File: src/rtl/pipe_hazard_ctrl_pkg.sv
// Shared types and constants for the pipeline hazard controller.
package pipe_hazard_ctrl_pkg;

    // Sequencer states: normal flow, waiting on data memory, one-cycle timeout recovery.
    typedef enum logic [1:0] {
        ST_RUN      = 2'd0,
        ST_MEM_WAIT = 2'd1,
        ST_FAULT    = 2'd2
    } hz_state_e;

    // Default number of MEM_WAIT cycles tolerated before declaring a memory fault.
    localparam int DEFAULT_MEM_TIMEOUT = 15;

    // Pipeline control bundle driven by the sequencer.
    typedef struct packed {
        logic pc_en;
        logic if_id_en;
        logic id_ex_en;
        logic ex_mem_en;
        logic mem_wb_en;
        logic if_id_flush;
        logic id_ex_flush;
        logic ex_mem_flush;
        logic mem_wb_flush;
        logic dmem_req;
    } pipe_ctl_t;

    // Free-flowing pipeline: every register advances, no bubbles, no memory request.
    function automatic pipe_ctl_t ctl_flow();
        pipe_ctl_t c;
        c = '0;
        c.pc_en     = 1'b1;
        c.if_id_en  = 1'b1;
        c.id_ex_en  = 1'b1;
        c.ex_mem_en = 1'b1;
        c.mem_wb_en = 1'b1;
        return c;
    endfunction

    // Memory stall: everything up to EX/MEM holds, a bubble goes into MEM/WB.
    function automatic pipe_ctl_t ctl_mem_freeze();
        pipe_ctl_t c;
        c = '0;
        c.mem_wb_en    = 1'b1;
        c.mem_wb_flush = 1'b1;
        c.dmem_req     = 1'b1;
        return c;
    endfunction

endpackage

File: src/rtl/pipe_hazard_ctrl_load_use_detect.sv
// Combinational load-use hazard detector: a load in EX whose destination
// feeds either source operand of the instruction currently in ID.
module load_use_detect
(
    input  logic [4:0] id_rs1,
    input  logic [4:0] id_rs2,
    input  logic       ex_data_re,
    input  logic       ex_reg_file_we,
    input  logic [4:0] ex_reg_file_rd,
    output logic       hazard
);

    // x0 is hard-wired zero, so a load targeting it never creates a dependency.
    always_comb begin
        hazard = ex_data_re && ex_reg_file_we && (ex_reg_file_rd != 5'd0) &&
                 ((ex_reg_file_rd == id_rs1) || (ex_reg_file_rd == id_rs2));
    end

endmodule

File: src/rtl/pipe_hazard_ctrl.sv
// Pipeline hazard controller: load-use stalls, branch redirect flushes,
// data-memory wait states with timeout, and a stall-cycle counter.
module pipe_hazard_ctrl
    import pipe_hazard_ctrl_pkg::*;
#(
    parameter int MEM_TIMEOUT = DEFAULT_MEM_TIMEOUT
)
(
    input  logic        clk,
    input  logic        rst,
    input  logic [4:0]  id_rs1,
    input  logic [4:0]  id_rs2,
    input  logic        ex_data_re,
    input  logic        ex_reg_file_we,
    input  logic [4:0]  ex_reg_file_rd,
    input  logic        ex_redirect,
    input  logic        mem_data_mem_re,
    input  logic        mem_data_mem_we,
    input  logic        dmem_ready,
    output logic        dmem_req,
    output logic        pc_en,
    output logic        if_id_en,
    output logic        id_ex_en,
    output logic        ex_mem_en,
    output logic        mem_wb_en,
    output logic        if_id_flush,
    output logic        id_ex_flush,
    output logic        ex_mem_flush,
    output logic        mem_wb_flush,
    output logic        mem_fault,
    output logic [31:0] stall_cycles
);

    localparam int CNT_W = (MEM_TIMEOUT < 2) ? 1 : $clog2(MEM_TIMEOUT + 1);
    localparam logic [CNT_W-1:0] CNT_LAST = CNT_W'(MEM_TIMEOUT - 1);

    hz_state_e        state_reg, state_next;
    logic [CNT_W-1:0] wait_cnt_reg, wait_cnt_next;
    logic [31:0]      stall_cycles_reg;
    logic             mem_fault_reg;
    logic             load_use;
    logic             mem_access;
    pipe_ctl_t        ctl;

    load_use_detect u_load_use_detect (
        .id_rs1         (id_rs1),
        .id_rs2         (id_rs2),
        .ex_data_re     (ex_data_re),
        .ex_reg_file_we (ex_reg_file_we),
        .ex_reg_file_rd (ex_reg_file_rd),
        .hazard         (load_use)
    );

    assign mem_access = mem_data_mem_re | mem_data_mem_we;

    // State, wait counter and fault pulse registers.
    always_ff @(posedge clk or posedge rst) begin
        if (rst) begin
            state_reg     <= ST_RUN;
            wait_cnt_reg  <= '0;
            mem_fault_reg <= 1'b0;
        end else begin
            state_reg     <= state_next;
            wait_cnt_reg  <= wait_cnt_next;
            mem_fault_reg <= (state_next == ST_FAULT);
        end
    end

    // Next-state and pipeline controls; reset forces every control low so an
    // in-flight memory request is dropped without waiting for a clock edge.
    always_comb begin
        state_next    = state_reg;
        wait_cnt_next = wait_cnt_reg;
        ctl           = '0;
        if (!rst) begin
            unique case (state_reg)
                ST_RUN: begin
                    if (mem_access && !dmem_ready) begin
                        // MEM stall wins over everything: EX is frozen, so any
                        // redirect or load-use is reconsidered after the wait.
                        ctl           = ctl_mem_freeze();
                        state_next    = ST_MEM_WAIT;
                        wait_cnt_next = '0;
                    end else begin
                        ctl          = ctl_flow();
                        ctl.dmem_req = mem_access;
                        if (ex_redirect) begin
                            // The squashed younger instructions make the load-use moot.
                            ctl.if_id_flush = 1'b1;
                            ctl.id_ex_flush = 1'b1;
                        end else if (load_use) begin
                            ctl.pc_en       = 1'b0;
                            ctl.if_id_en    = 1'b0;
                            ctl.id_ex_flush = 1'b1;
                        end
                    end
                end
                ST_MEM_WAIT: begin
                    if (dmem_ready) begin
                        // Ready beats a timeout landing in the same cycle.
                        ctl          = ctl_flow();
                        ctl.dmem_req = 1'b1;
                        state_next   = ST_RUN;
                    end else begin
                        ctl = ctl_mem_freeze();
                        if (wait_cnt_reg == CNT_LAST) begin
                            state_next = ST_FAULT;
                        end else begin
                            wait_cnt_next = wait_cnt_reg + 1'b1;
                        end
                    end
                end
                ST_FAULT: begin
                    // Squash the whole pipe but keep fetching so recovery proceeds.
                    ctl.pc_en        = 1'b1;
                    ctl.if_id_flush  = 1'b1;
                    ctl.id_ex_flush  = 1'b1;
                    ctl.ex_mem_flush = 1'b1;
                    ctl.mem_wb_flush = 1'b1;
                    state_next       = ST_RUN;
                end
                default: begin
                    state_next = ST_RUN;
                end
            endcase
        end
    end

    // Stall counter: counts every cycle the PC is held, wrapping naturally.
    always_ff @(posedge clk or posedge rst) begin
        if (rst) begin
            stall_cycles_reg <= '0;
        end else if (!ctl.pc_en) begin
            stall_cycles_reg <= stall_cycles_reg + 32'd1;
        end
    end

    assign pc_en        = ctl.pc_en;
    assign if_id_en     = ctl.if_id_en;
    assign id_ex_en     = ctl.id_ex_en;
    assign ex_mem_en    = ctl.ex_mem_en;
    assign mem_wb_en    = ctl.mem_wb_en;
    assign if_id_flush  = ctl.if_id_flush;
    assign id_ex_flush  = ctl.id_ex_flush;
    assign ex_mem_flush = ctl.ex_mem_flush;
    assign mem_wb_flush = ctl.mem_wb_flush;
    assign dmem_req     = ctl.dmem_req;
    assign mem_fault    = mem_fault_reg;
    assign stall_cycles = stall_cycles_reg;

endmodule
File: config.mk
export PLATFORM = ihp-sg13g2
export DESIGN_NAME = pipe_hazard_ctrl
export DESIGN_NICKNAME = d
export VERILOG_FILES = /design/src/rtl/pipe_hazard_ctrl_pkg.sv /design/src/rtl/pipe_hazard_ctrl_load_use_detect.sv /design/src/rtl/pipe_hazard_ctrl.sv
export SDC_FILE = /design/constraint.sdc
export NUM_CORES = 1
export LEC_CHECK = 0
export ABC_CLOCK_PERIOD_IN_PS = 4050
export BUFFER_PORTS_ARGS = -buffer_cell sg13g2_buf_2
export CORE_MARGIN = 20
export CORE_UTILIZATION = 25
export DETAILED_ROUTE_END_ITERATION = 8
export GPL_ROUTABILITY_DRIVEN = 0
export PLACE_DENSITY_LB_ADDON = 0.08
export SLEW_MARGIN = 30
export SYNTH_ARGS = -nofsm -noshare
export SYNTH_HDL_FRONTEND = slang
export SYNTH_SLANG_ARGS = --single-unit
File: constraint.sdc
create_clock -name clk -period 4.05 [get_ports clk]
set_input_delay 0.2025 -clock clk [delete_from_list [all_inputs] [get_ports clk]]
set_output_delay 0.2025 -clock clk [all_outputs]
set_load 0.005 [all_outputs]
# Word-level counts from Yosys, hierarchy flattened
# Cells that the tools add are included.
[totals] register_bits=39 in_bits=23 output_inout_bits=43
[classes] n_addsub=2 n_eq_ne=9 mux=21 n_bitwise=2 n_reduce_logical=10
[ops] operator="adder 32 x 1 -> 32 bit (second input constant)" count=1
[ops] operator="2-to-1 mux 10 bit" count=3
[ops] operator="one-hot mux 4 bit (2 select lines)" count=2
[ops] operator="2-to-1 mux 2 bit" count=6
[ops] operator="2-to-1 mux 4 bit" count=3
[ops] operator="one-hot mux 4 bit (3 select lines)" count=1
[ops] operator="equality test 5 bit" count=2
[ops] operator="inequality test 2 bit (second input constant)" count=3
[ops] operator="AND reduction 5 bit" count=1
[ops] operator="nonzero test 5 bit" count=1
[ops] operator="adder 4 x 1 -> 4 bit (second input constant)" count=1
[ops] operator="equality test 2 bit (second input constant)" count=2
[ops] operator="equality test 4 bit (second input constant)" count=1
[ops] operator="logical AND 1 bit" count=4
[ops] operator="one-hot mux 2 bit (2 select lines)" count=1
[ops] operator="2-to-1 mux 1 bit" count=3
[ops] operator="one-hot mux 1 bit (3 select lines)" count=1
[ops] operator="equality test 2 x 1 -> 1 bit (second input constant)" count=1
[ops] operator="zero test 2 bit" count=1
[ops] operator="one-hot mux 1 bit (2 select lines)" count=1
[ops] operator="nonzero test 2 bit" count=1
[ops] operator="zero test 1 bit" count=1
[ops] operator="logical OR 1 bit" count=1
[ops] operator="inverter 1 bit" count=1
[ops] operator="OR 1 bit" count=1

# Logic depth before layout (Yosys ltp)
# Gate-level depths: netlist of the first run.
[logic_depth] depth_word=8 ltp_mapped=8 mapped_depth_nobuf=6

# By module
# Synthesis of the first run repeated with hierarchy kept, for this count alone.
[hier_totals] cells_unflattened=190 hier_area_um2=3554.4
[by_module_without_submodules] module="pipe_hazard_ctrl" instances=1 cells_per_inst=172 area_per_inst_um2=3320.4
[by_module_without_submodules] module="load_use_detect" instances=1 cells_per_inst=18 area_per_inst_um2=234.1

# Worst setup path before layout of the first run
# OpenSTA, ideal clock, no wires.
[synth_timing] path_kind="register to register" start="register stall_cycles_reg[1] (netlist: stall_cycles[1])" end="register stall_cycles_reg[17] (netlist: stall_cycles[17])" setup_time_ns=0.123 t_arrival_ns=1.284 slack_ns=2.643 path_stages_with_launch=9 n_path_buf=2 period_less_slack_ns=1.407 cell_sequence="dfrbpq_1 -> and4_1 -> and4_1 -> buf_8 -> and4_1 -> buf_8 -> and3_1 -> nand4_1 -> xnor2_1"
[synth_via] elab_chain_cells=1
[synth_rtl] element="start: declaration" line_no="pipe_hazard_ctrl.sv:39" rtl="logic [31:0] stall_cycles_reg;"
[synth_rtl] element="start signal: assignment" line_no="pipe_hazard_ctrl.sv:134" rtl="stall_cycles_reg <= stall_cycles_reg + 32'd1;"
[synth_rtl] element="adder 32 x 1 -> 32 bit" line_no="pipe_hazard_ctrl.sv:134"
# No other way between the ends.
# A chain may end at the register's enable or synchronous reset.

# Final worst setup path of the first run
[layout_timing] start="register state_reg[1]" end="output port pc_en"
[layout_via] elab_chain_cells=3 word_cells_on_any_way=5
[layout_rtl] element="start: declaration" line_no="pipe_hazard_ctrl.sv:37" rtl="hz_state_e state_reg, state_next;"
[layout_rtl] element="start signal: assignment" line_no="pipe_hazard_ctrl.sv:63" rtl="state_reg <= state_next;"
[layout_rtl] element="equality test 2 bit, or another cell as far along" line_no="pipe_hazard_ctrl.sv:76" rtl="unique case (state_reg)"
[layout_rtl] element="one-hot mux 1 bit (3 select lines) (*)" line_no="pipe_hazard_ctrl.sv:76"
[layout_rtl] element="2-to-1 mux 10 bit (*)" line_no="pipe_hazard_ctrl.sv:75" rtl="if (!rst) begin"
[layout_rtl] element="end: declaration" line_no="pipe_hazard_ctrl.sv:21" rtl="output logic pc_en,"
# Mark *: on every way between the ends. The rest lies on a longest branch, timed or not.

==> results.md, run 1 <==
- The largest net degree at the start of global routing is 9.
- The area of the placeable core is around 0.015 mm².
- Of all nets on the critical path, the largest fanout is 8.
- The detailed-route DRC error count is 0.
- The slew at the pin closest to its max-slew limit is 0.526 ns.
- The flip-flop count of the largest register after layout is 32.
- Summed over all layers, the global routing overflow is 0.
- The later pin in the worst-skew pair is clocked with a latency of 0.23 ns.
- Static timing analysis puts the maximum clock frequency at 576 MHz.
- The number of antenna violations at the first check in global routing is 0.
- The hold buffer count at cts is 0.
- The required time reported for the critical path endpoint is 3.85 ns.
- Relative to the synthesized area, the layout overhead comes to 18.3%.
- The startpoint identified for the worst hold timing path is rst.
- The analysis attributes to cell leakage a power of ~670 nW.
- At the worst endpoint, the arrival time is 1.53 ns.
- For this configuration, the core starts out at a cell density of 25.8%.
- The clock-pin slew on the worst setup and hold paths is 0.04 ns.
- Measured on the finished design, the core utilization comes to 30.5%.
- The number of distinct library cells after synthesis is 23.
- The share of the clock period used by the worst path is 42.9%.
- The maximum clock skew at final layout is 0.00584 ns.
- The flow inserted 0 tap cells.
- The cell area after synthesis is 0.00386 mm².
- The final wirelength is 8020 µm.
- In this run the critical register-to-register path is launched from stall_cycles[1]$_DFFE_PP0N_.
- The sequential cell area fraction in the yosys report is 49.5%.
- For this run, the number of Yosys warnings is 1.
- The number of nets at the end of the flow is 321.
- Once detailed placement completed, the half-perimeter wirelength came to between 6000 and 7000 µm.
- The vertical die dimension is 164 µm.
- Cells with a size suffix above 1 make up 24.9% of the layout.
- Setup repair after global routing left no endpoint under its margin.
- Measured against its own limit, the worst slew margin works out to between 70 and 80%.
- The root buffer cell chosen for the clock tree is sg13g2_buf_4.
- In the global route stage, Metal3 resource usage came out at 7.28%.
- The count of final max-slew check failures came to 0.
- In this run, post-CTS repair resized a total of 0 instances.
- The worst setup path category is flip-flop to output pin.
- The setup slack of the worst register-to-register path is 2.35 ns.
- The wire length of the first global-routing pass is between 10,000 and 15,000 µm.
- After the first detailed-routing iteration, the DRC count stood at 68.
- The global routing stage identified its most utilized layer as Metal2.
- The endpoint identified for the worst register-to-register timing path is stall_cycles[17]$_DFFE_PP0N_.
- The time the worst path needs with I/O delays and setup is 1.74 ns.
- The end point of the most critical hold path is state_reg[1]$_DFF_PP0_.
- The post-layout total power is 0.906 mW.
- In the final timing run, aggregate negative setup slack is 0 ns.
- Summing over every cut layer, the via total after detailed routing is between 1,500 and 2,000.
- The worst hold path belongs to the class input pin to flip-flop.
- The number of I/O pins is 66.
- The share of the synthesized area in the top cell type is 49.5%.
- The synthesized design spends more area on one cell type than any other, namely sg13g2_dfrbpq_1.
- The first-pass iteration count of the detailed router is 4.
- The max-fanout violation count is 0.
- The number of vias per cell is around 5.7.
- The worst setup path is captured at an output pin.
- In the global route stage, Metal4 resource usage came out at 0%.
- Max-cap violations in this run came to 0.
- After synthesis, the cell types taking the most area are sg13g2_dfrbpq_1 50%, sg13g2_xnor2_1 12%, sg13g2_nand4_1 6.2%.
- Once detail routing completed, the nets flagged for antenna violations numbered 0.
- In this run the power density over the cells is 199 mW/mm².
- No sink is reached through more buffers than the 2 on the longest clock path.
- After detailed routing, the average wire length per cell comes to ~27 µm.
- The largest vdd supply drop is around 1.8 mV.
- The die is 164 µm wide.
- The via count of the first global-routing pass is between 1,500 and 2,000.
- The total clock sinks is 39.
- The count of buffers added on input and output ports is 65.
- The kind of start point of the critical path is a flip-flop.
- The hold violation count in the final report came to 0.
- Counting every net in the synthesized netlist gives 239.
- The synthesized netlist cell count is 216.
- In the global route stage, overall resource usage came out at under 10%.
- Counting tap cells, the placed design contains a total of between 200 and 300 instances.
- The overall die area is 0.0270 mm².
- The average size of a mapped cell is 17.9 µm².
- In this run the post-CTS setup repair buffer count came out at 0.
- The count of inserted antenna diode cells is 0.
- The post-synthesis sequential element count is 39.
- The run finished with clean final reports.
- For this run, the number of standard cells in the final layout without fillers is 297.
- The number of instances on the worst hold path is 2.
- Row generation in the floorplan step produced 32 rows.
- Measured in cells, the most critical reg-to-reg path has a length of 7.
- The Metal2 capacity usage during global routing is 9.87%.
- The clock tree from TritonCTS is built.
- The number of levels the H-tree was split into is 3.
- Setup violations remaining at the end of the flow were counted as 0.
- The TritonCTS buffer count is 9.
## where the power goes
group / switching [mW] / internal, mW
Sequential: 0.0299 / 0.586
Combinational: 0.0540 / 0.0633
Clock: 0.0899 / 0.0822
## metrics by stage
step / area [µm²] / hold WS [ns] / setup slack [ns]
after floorplan: 3860 / 0.268 / 2.64
after global placement: 4430 / 0.272 / 2.31
after detailed placement: 4430 / 0.275 / 2.30
after CTS: 4560 / 0.175 / 2.27
after global routing: 4560 / 0.162 / 2.14
final: 4560 / 0.188 / 2.31
## final cells by class
cell class / instances / area, µm²
clock buffer: 9 / 131
inverter: 10 / 54.4
multi-input combinational: 157 / 1750
timing repair buffer: 81 / 706
clock inverter: 1 / 5.44
sequential: 39 / 1910
fill: 1024 / 10400
## per-layer routing
layer / vias to the layer above / wire length [µm]
Metal5: - / 0
Metal4: 0 / 38
Metal3: 7 / 3850
Metal2: 763 / 4130
Metal1: 936 / -
## cell usage in the layout (no fill, tap or decap)
| master | n |
|---|---|
| sg13g2_a21oi_1 | 3 |
| sg13g2_or3_1 | 1 |
| sg13g2_o21ai_1 | 2 |
| sg13g2_and3_1 | 5 |
| sg13g2_nor2b_1 | 5 |
| sg13g2_nor2_1 | 15 |
| sg13g2_and4_1 | 9 |
| sg13g2_nand2b_1 | 1 |
| sg13g2_buf_4 | 9 |
| sg13g2_a22oi_1 | 1 |
| sg13g2_nand2_1 | 7 |
| sg13g2_and2_1 | 11 |
| sg13g2_xor2_1 | 13 |
| sg13g2_nor4_1 | 2 |
| sg13g2_dfrbpq_1 | 39 |
| sg13g2_nand4_1 | 22 |
| sg13g2_inv_1 | 11 |
| sg13g2_nand3_1 | 16 |
| sg13g2_nor3_1 | 8 |
| sg13g2_xnor2_1 | 33 |
| sg13g2_a21o_1 | 1 |
| sg13g2_buf_1 | 16 |
| sg13g2_or2_1 | 2 |
| sg13g2_buf_2 | 65 |
## cell families (layout without fill, tap and decap cells)
| group | Yosys count | after routing | share of synthesized area (%) |
|---|---|---|---|
| buf+inv | 20 | 101 | 4.99 |
| xor+xnor | 46 | 46 | 17.3 |
| compound gates | 7 | 7 | 1.79 |
| flops | 39 | 39 | 49.5 |
| simple gates | 104 | 104 | 26.4 |
## cells in the mapped netlist
cell type / count
sg13g2_and3_1: 5
sg13g2_nand4_1: 22
sg13g2_or2_1: 2
sg13g2_nand3_1: 16
sg13g2_nor3_1: 8
sg13g2_nor2b_1: 5
sg13g2_a21oi_1: 3
sg13g2_and2_1: 11
sg13g2_nand2b_1: 1
sg13g2_inv_1: 10
sg13g2_nand2_1: 7
sg13g2_nor4_1: 2
sg13g2_a21o_1: 1
sg13g2_buf_8: 4
sg13g2_and4_1: 9
sg13g2_xor2_1: 13
sg13g2_buf_1: 6
sg13g2_a22oi_1: 1
sg13g2_nor2_1: 15
sg13g2_xnor2_1: 33
sg13g2_o21ai_1: 2
sg13g2_or3_1: 1
sg13g2_dfrbpq_1: 39
## critical path: stages, from the launching register on
cell	delay [ns]
sg13g2_dfrbpq_1	0.22
sg13g2_nor2b_1	0.05
sg13g2_a21oi_1	0.09
sg13g2_nand2_1	0.06
sg13g2_o21ai_1	0.25
sg13g2_buf_1	0.22
sg13g2_buf_1	0.20
sg13g2_nand2_1	0.12
sg13g2_buf_2	0.10
## how the worst max path moves through the flow
stage / start / end / slack [ns] / cells after the start
global route: state_reg[0]$_DFF_PP0_ / pc_en / 2.14 / 8
detailed placement: ex_reg_file_rd[1] / pc_en / 2.30 / 9
CTS: state_reg[1]$_DFF_PP0_ / pc_en / 2.27 / 8
global placement: stall_cycles[1]$_DFFE_PP0N_ / stall_cycles[17]$_DFFE_PP0N_ / 2.31 / 7
floorplan: stall_cycles[1]$_DFFE_PP0N_ / stall_cycles[17]$_DFFE_PP0N_ / 2.64 / 8
finish: state_reg[1]$_DFF_PP0_ / pc_en / 2.31 / 8
(Power assumes the default switching activity.)
==> run 2: changes to the inputs <==
- ABC_CLOCK_PERIOD_IN_PS: 4050 -> 1600
- clock period: 4.05 -> 1.6 ns (I/O delays scaled with it)
==> results.md, run 2 (synthesized netlist as in run 1, its figures left out) <==
- The critical path buffer and inverter count is 1 (-2).
- The layout cell share with drive strength beyond 1 is 26.6% (+1.7 points).
- The total clock sinks is 39 (unchanged).
- The maximum clock skew at final layout is 0.00610 ns (+0.000263 ns).
- The initial detailed-routing violation count is 67 (-1.5%).
- The run finished with clean final reports.
- The first-pass iteration count of the detailed router came to 4 (unchanged).
- The worst-case headroom to the max-slew limit is 85.5% (+6.5 points).
- CTS placed an instance of sg13g2_buf_4 at the clock tree root.
- The final wirelength was 8100 µm (+1.0%).
- The post-cts resize count is 0 (unchanged).
- The hold buffer count at cts was 0 (unchanged).
- The minimum hold slack is 0.0751 ns (-0.113 ns).
- The row count came to 32 (unchanged).
- The total cell area at the placement stage is 0.00450 mm² (+1.7%).
- The growth of design area from synthesis to finish is 20.3%.
- The vertical die dimension came to 164 µm (unchanged).
- The number of max-capacitance violations reported was 0 (unchanged).
- The worst register-to-register path begins at stall_cycles[3]$_DFFE_PP0N_.
- The critical path goes through and4_1 -> and4_1 -> and4_2 -> buf_1 -> nand4_1 -> xnor2_1.
- The largest vdd supply drop is 3.48 mV (+91%).
- The slew at the pin closest to its max-slew limit is 0.364 ns (-0.162 ns).
- The number of antenna violations at the first check in global routing is 0 (unchanged).
- The wire length on Metal3 is 4050 µm (+5.1%).
- The final design instance area without fill is 0.00464 mm² (+1.7%).
- The number of buffers inserted by post-CTS setup repair is 0 (unchanged).
- In the layout the commonest cells are 70 x sg13g2_buf_2, 39 x sg13g2_dfrbpq_1, 33 x sg13g2_xnor2_1, 22 x sg13g2_nand4_1, 17 x sg13g2_buf_1.
- The overall die area is 0.0270 mm² (unchanged).
- The count of final max-slew check failures came to 0 (unchanged).
- The startpoint of the worst setup timing path is stall_cycles[3]$_DFFE_PP0N_.
- The number of vias per cell is 5.76 (+0.33%).
- The class of the tightest hold or removal check is input pin to flip-flop.
- The timing-limited maximum frequency is 697 MHz.
- The sum of negative setup slack is 0 ns (unchanged).
- The die width is 164 µm (unchanged).
- The critical path is of the flip-flop to flip-flop type.
- The max-fanout violation count is 0 (unchanged).
- The library cell used most frequently in the layout, excluding fill and tap cells, is sg13g2_buf_2.
- The via count of the first global-routing pass came to 1,912 (-0.93%).
- The smallest setup slack after layout is 0.165 ns (-2.15 ns).
- The largest net degree at the start of global routing came to 9 (unchanged).
- The total power density per cell area is 495 mW/mm² (+150%).
- Setup repair after global routing left no endpoint under its margin.
- The critical path endpoint category is a flip-flop.
- The kind of cell with the highest combined delay along the critical path is simple AND/OR/NAND/NOR gates.
- The worst stage delay on the critical path is 0.25 ns (about the same).
- The detailed-route DRC error count is 0 (unchanged).
- The hold violation count in the final report is 0 (unchanged).
- The clock-pin slew on the worst setup and hold paths came to 0.04 ns (about the same).
- The startpoint identified for the worst hold timing path is rst.
- The per-cell routed wire length came to 26.6 µm (-1.3%).
- The TritonCTS buffer count is 9 (unchanged).
- The via count is 1,752 (+2.7%).
- The utilization of the core after routing is 31.0% (+0.52 points).
- The HPWL after detailed placement is 6490 µm (+4.3%).
- The largest driver fanout on the critical path is 6 (-2).
- The largest individual stage delay along the critical path comes from the cell sg13g2_and4_2.
- The flip-flop count of the largest register after layout is 32 (unchanged).
- The number of buffers added on ports is 65 (unchanged).
- The kind of start point of the critical path is a flip-flop.
- The number of I/O pins is 66 (unchanged).
- The maximum root-to-sink buffer count is 2 (unchanged).
- The overflow left after global routing is 0 (unchanged).
- The remaining number of nets flagged by the antenna check after routing is 0 (unchanged).
- The setup violation total in the final timing report was 0 (unchanged).
- The count of inserted antenna diode cells is 0 (unchanged).
- The number of nets at the end of the flow is 328 (+2.2%).
- The required time reported for the critical path endpoint is 1.71 ns (-2.14 ns).
- The wire length of the first global-routing pass is 12,600 µm (+1.1%).
- The tapcell count is 0 (unchanged).
- The initial core utilization was 25.8% (unchanged).
- The number of levels the H-tree was split into is 3 (unchanged).
- For the finished layout, the period the worst path requires is roughly 1.4 ns.
- The total routing resource utilization after global routing is 4.27% (+0.052 points).
- The worst slack at placement came to 0.148 ns (-2.15 ns).
- The area of the placeable core came to 0.0150 mm² (unchanged).
- The cell occurring most often along the worst timing path is sg13g2_and4_1.
- The clock latency reported for the late side of the worst-skew pair is 0.23 ns (about the same).
- The worst path arrival time is 1.54 ns (about the same).
- The Metal2 wire length came to 4020 µm (-2.6%).
- The routed length on Metal4 is 30 µm (-21%).
- The clock tree from TritonCTS is built.
- The share of the clock period used by the worst path is 89.7%.
- The reported leakage power came to 660 nW (-0.75%).
run 2: worst register-to-register path, stage delays in order, from the launching register on:
cell and delay (ns):
sg13g2_dfrbpq_1 0.22, sg13g2_and4_1 0.20, sg13g2_and4_1 0.21, sg13g2_and4_2 0.25, sg13g2_buf_1 0.16, sg13g2_nand4_1 0.16
sg13g2_xnor2_1 0.12
run 2: worst paths after layout:
| check | end | slack [ns] | cells after the start |
|---|---|---|---|
| max in group asynchronous | stall_cycles[25]$_DFFE_PP0N_ | 0.94 | 4 |
| min reg2reg | stall_cycles[31]$_DFFE_PP0N_ | 0.28 | 1 |
| min in group asynchronous | state_reg[1]$_DFF_PP0_ | 0.19 | 2 |
| max reg2reg | stall_cycles[28]$_DFFE_PP0N_ | 0.17 | 6 |
| min | state_reg[1]$_DFF_PP0_ | 0.08 | 2 |
| max | stall_cycles[28]$_DFFE_PP0N_ | 0.17 | 6 |
run 2: area by class of cell:
| class | instances | area [µm²] |
|---|---|---|
| inverters | 10 | 54.4 |
| clock buffers | 9 | 131 |
| fillers | 1027 | 10300 |
| flip-flops and latches | 39 | 1910 |
| repair buffers | 88 | 782 |
| clock inverters | 1 | 5.44 |
| multi-input cells | 157 | 1760 |
run 2: metrics by stage:
step | power [mW] | instances
3_3_place_gp | 1.90 | 294
5_1_grt | 2.41 | 304
4_1_cts | 2.33 | 304
3_5_place_dp | 1.90 | 294
6_report | 2.30 | 304
2_1_floorplan | 1.73 | 216
run 2: power breakdown:
part / switching, mW / total, mW / internal (mW)
logic: 0.150 / 0.320 / 0.170
registers: 0.0692 / 1.55 / 1.48
clock network: 0.217 / 0.425 / 0.208
run 2: layer usage:
layer   part of all wire, %  global-route usage (%)
Metal2                   50                    9.54
Metal5                    0                       0
Metal3                   50                    7.72
Metal4                 0.37                       0
==> run 3: changes to the inputs <==
- SYNTH_HIERARCHICAL: unset -> 1
==> results.md, run 3 <==
- The sum of negative setup slack is 0 ns (unchanged).
- The growth of design area from synthesis to finish is 23.1%.
- The largest driver fanout on the critical path is 8 (+2).
- The most common cell after layout, fill and taps aside is sg13g2_buf_2.
- The hold buffer count at cts is 0 (unchanged).
- Among all flip-flop cells after synthesis, the most frequent one is sg13g2_dfrbpq_1.
- The layout filler cell count is 918 (-11%).
- The logic depth of the worst path, buffers included came to 5 (-1).
- The clock latency reported for the late side of the worst-skew pair is 0.23 ns (about the same).
- The kind of start point of the critical path is a flip-flop.
- The number of I/O pins is 66 (unchanged).
- The filler-free cell count of the finished design is 276 (-9.2%).
- Leaving out fill and tap cells, the most frequent cells in the layout are 66 x sg13g2_buf_2, 39 x sg13g2_dfrbpq_1, 29 x sg13g2_xnor2_1, 19 x sg13g2_nand2_1, 17 x sg13g2_xor2_1.
- The number of buffers inserted by post-CTS setup repair came to 0 (unchanged).
- The number of instances on the worst hold path is 3 (+1).
- The critical path buffer and inverter count was 2 (+1).
- The reported leakage power came to 584 nW (-12%).
- The remaining number of nets flagged by the antenna check after routing is 0 (unchanged).
- The area of the placeable core is 0.0135 mm² (-9.9%).
- The share of the clock period used by the worst path is 87.0% (-2.7 points).
- The count of inserted antenna diode cells is 0 (unchanged).
- The clock network fraction of design power is 18.3% (-0.2 points).
- The worst-case headroom to the max-slew limit is 82.9% (-2.6 points).
- The first-pass iteration count of the detailed router is 4 (unchanged).
- The part of the power in registers is 68.8% (+1.2 points).
- The layout cell share with drive strength beyond 1 is 30.1% (+3.4 points).
- The max-fanout violation count was 0 (unchanged).
- The maximum clock skew at final layout is 0.00426 ns (-0.00184 ns).
- The depth of the most critical reg-to-reg path is 6 (unchanged).
- The maximum root-to-sink buffer count is 2 (unchanged).
- The total clock sinks is 39 (unchanged).
- The tapcell count is 0 (unchanged).
- The number of nets at the end of the flow is 300 (-8.5%).
- Setup repair after global routing left no endpoint under its margin.
- The final wirelength is 7220 µm (-11%).
- The number of buffers added on ports is 65 (unchanged).
- The timing-limited maximum frequency is 718 MHz (+3.1%).
- The Metal2 wire length is 3880 µm (-3.5%).
- The total area of multi-input combinational cells is 0.00157 mm² (-11%).
- The synthesized netlist cell count came to 190 (-12%).
- Sorting the synthesized cells by area gives the leading types as sg13g2_dfrbpq_1 54%, sg13g2_xnor2_1 12%, sg13g2_xor2_1 6.9%.
- The library cell with the highest instance count after synthesis is sg13g2_dfrbpq_1.
- The worst stage delay on the critical path was 0.35 ns (+0.10 ns).
- The post-cts resize count is 0 (unchanged).
- The number of max-capacitance violations reported is 0 (unchanged).
- The row count was 30 (-6.3%).
- The average size of a mapped cell is 18.7 µm² (+4.8%).
- Routed signal wires occupy layers up through Metal4.
- The switching power as a share of total power came to 19.3% (+0.30 points).
- The worst path arrival time came to 1.31 ns (-0.23 ns).
- The wire length of the first global-routing pass was 11,400 µm (-9.5%).
- The path class of the tightest hold or removal check is input pin to flip-flop.
- The slew at the pin closest to its max-slew limit is 0.428 ns (+0.0644 ns).
- Among all stages on the critical path, the largest delay is contributed by sg13g2_nor2_1.
- The worst setup path is captured at an output pin.
- The via count of the first global-routing pass came to 1,658 (-13%).
- The clock-pin slew on the worst setup and hold paths is 0.04 ns (about the same).
- The critical path in this run is classified as flip-flop to output pin.
- Ranked by instance count, the synthesized netlist is headed by 39 x sg13g2_dfrbpq_1, 29 x sg13g2_xnor2_1, 19 x sg13g2_nand2_1.
- The post-synth net total was 213 (-11%).
- The largest net degree at the start of global routing is 9 (unchanged).
- The via count is 1,509 (-14%).
- Among cell families on the critical path, the largest total delay comes from simple AND/OR/NAND/NOR gates.
- The initial core utilization was 26.3% (+0.58 points).
- The vertical die dimension came to 159 µm (-3.0%).
- The routed length on Metal4 was 14 µm (-53%).
- The setup violation total in the final timing report was 0 (unchanged).
- The total of warnings raised by yosys is 4 (+3).
- The post-synthesis sequential element count is 39 (unchanged).
- The die width is 159 µm (-3.0%).
- The initial detailed-routing violation count is 69 (+3.0%).
- The number of placed cells counting well taps is 266 (-9.5%).
- The time the worst path needs with I/O delays and setup is 1.39 ns (-0.0427 ns).
- The buffer cell driving the clock tree root is sg13g2_buf_4.
- The count of final max-slew check failures is 0 (unchanged).
- The required time reported for the critical path endpoint is 1.52 ns (-0.19 ns).
- The overall die area is 0.0254 mm² (-6.0%).
- The overflow left after global routing is 0 (unchanged).
- The number of antenna violations at the first check in global routing came to 0 (unchanged).
- The number of vias per cell came to 5.47 (-5.1%).
- The clock tree from TritonCTS is built.
- The total power density per cell area is 529 mW/mm² (+6.8%).
- The TritonCTS buffer count was 9 (unchanged).
- The combinational group share of total power is 12.9% (-1.0 points).
- The HPWL after detailed placement is 5780 µm (-11%).
- The total routing resource utilization after global routing is 4.10% (-0.17 points).
- The run finished with clean final reports.
- The number of levels the H-tree was split into is 3 (unchanged).
- The largest vdd supply drop came to 4.08 mV (+17%).
- The flip-flop count of the largest register after layout is 32 (unchanged).
- The share of the synthesized area in the top cell type is 53.8% (+4.2 points).
- The critical path goes through or2_1 -> nor2_1 -> nor2_2 -> inv_1 -> buf_2.
- The internal power contribution is 1.87 mW (+0.39%).
- The detailed-route DRC error count is 0 (unchanged).
- The cell area after synthesis is 0.00355 mm² (-7.9%).
- The cell taking the most area after synthesis is sg13g2_dfrbpq_1.
- The number of distinct library cells after synthesis was 26 (+13%).
- The hold violation count in the final report was 0 (unchanged).
- The switching power is 0.446 mW (+2.3%).
- The wire length on Metal3 came to 3320 µm (-18%).
- The sequential cell area fraction in the yosys report is 53.8% (+4.2 points).
- The per-cell routed wire length came to 26.1 µm (-1.9%).
- The area taken by flip-flops and latches is 0.00191 mm² (unchanged).
==> run 3: changes by cell type in the layout (fill, tap and decap cells not counted), sizes merged, moves of 6 or more <==
cell   delta
buf       -9
nand2    +12
nand3     -6
nand4    -12
and2     -10
==> run 3: worst paths after layout <==
check | start | endpoint | slack (ns)
min | rst | state_reg[1]$_DFF_PP0_ | 0.08
max in group asynchronous | rst | stall_cycles[16]$_DFFE_PP0N_ | 0.92
max | state_reg[0]$_DFF_PP0_ | pc_en | 0.21
min in group asynchronous | rst | wait_cnt_reg[3]$_DFFE_PP0P_ | 0.20
min reg2reg | stall_cycles[31]$_DFFE_PP0N_ | stall_cycles[31]$_DFFE_PP0N_ | 0.28
max reg2reg | stall_cycles[0]$_DFFE_PP0N_ | stall_cycles[31]$_DFFE_PP0N_ | 0.21
==> run 3: cell type report <==
class / instances / area share, %
Multi-Input combinational cell: 138 / 35.8
Clock inverter: 1 / 0.124
Clock buffer: 9 / 2.99
Timing Repair Buffer: 79 / 16.2
Inverter: 10 / 1.24
Sequential cell: 39 / 43.7
==> run 3: per-layer routing <==
metal,global-route usage (%),up-vias
Metal3,6.84,8
Metal2,9.89,652
Metal4,0,0
Metal1,-,849
Metal5,0,-
==> run 3: worst register-to-register path: cells and delay by family, from the launching register on <==
kind                   cells  stage delay, ns
XOR/XNOR                   1            0.09
AND/OR/NAND/NOR            4            0.81
buffers and inverters      1            0.14
flip-flops                 1            0.23
==> run 3: cell families (layout without fill, tap and decap cells) <==
kind of cell / count (synthesis) / in the layout / synth area share, %
simple gates: 82 / 82 / 22.6
flops: 39 / 39 / 53.8
xor+xnor: 46 / 46 / 18.8
buf+inv: 13 / 99 / 2.19
compound gates: 10 / 10 / 2.71
==> run 3: stage by stage <==
| step | hold slack (ns) | setup slack [ns] | util [%] | area [µm²] | total power [mW] |
|---|---|---|---|---|---|
| CTS | 0.0656 | 0.161 | 32.4 | 4380 | 2.34 |
| global route | 0.0831 | 0.0384 | 32.4 | 4380 | 2.43 |
| finish | 0.0776 | 0.208 | 32.4 | 4380 | 2.32 |
| global placement | 0.266 | 0.0429 | 31.4 | 4240 | 1.92 |
| detailed placement | 0.269 | 0.0232 | 31.4 | 4240 | 1.92 |
| floorplan | 0.187 | 0.249 | - | 3550 | 1.74 |
==> run 3: power by group through the flow <==
stage / Sequential [mW] / Clock [mW] / Combinational [mW]
4_1_cts: 1.60 / 0.439 / 0.309
2_1_floorplan: 1.59 / 0 / 0.154
5_1_grt: 1.61 / 0.480 / 0.338
3_5_place_dp: 1.61 / 0 / 0.309
3_3_place_gp: 1.61 / 0 / 0.306
6_report: 1.59 / 0.423 / 0.300
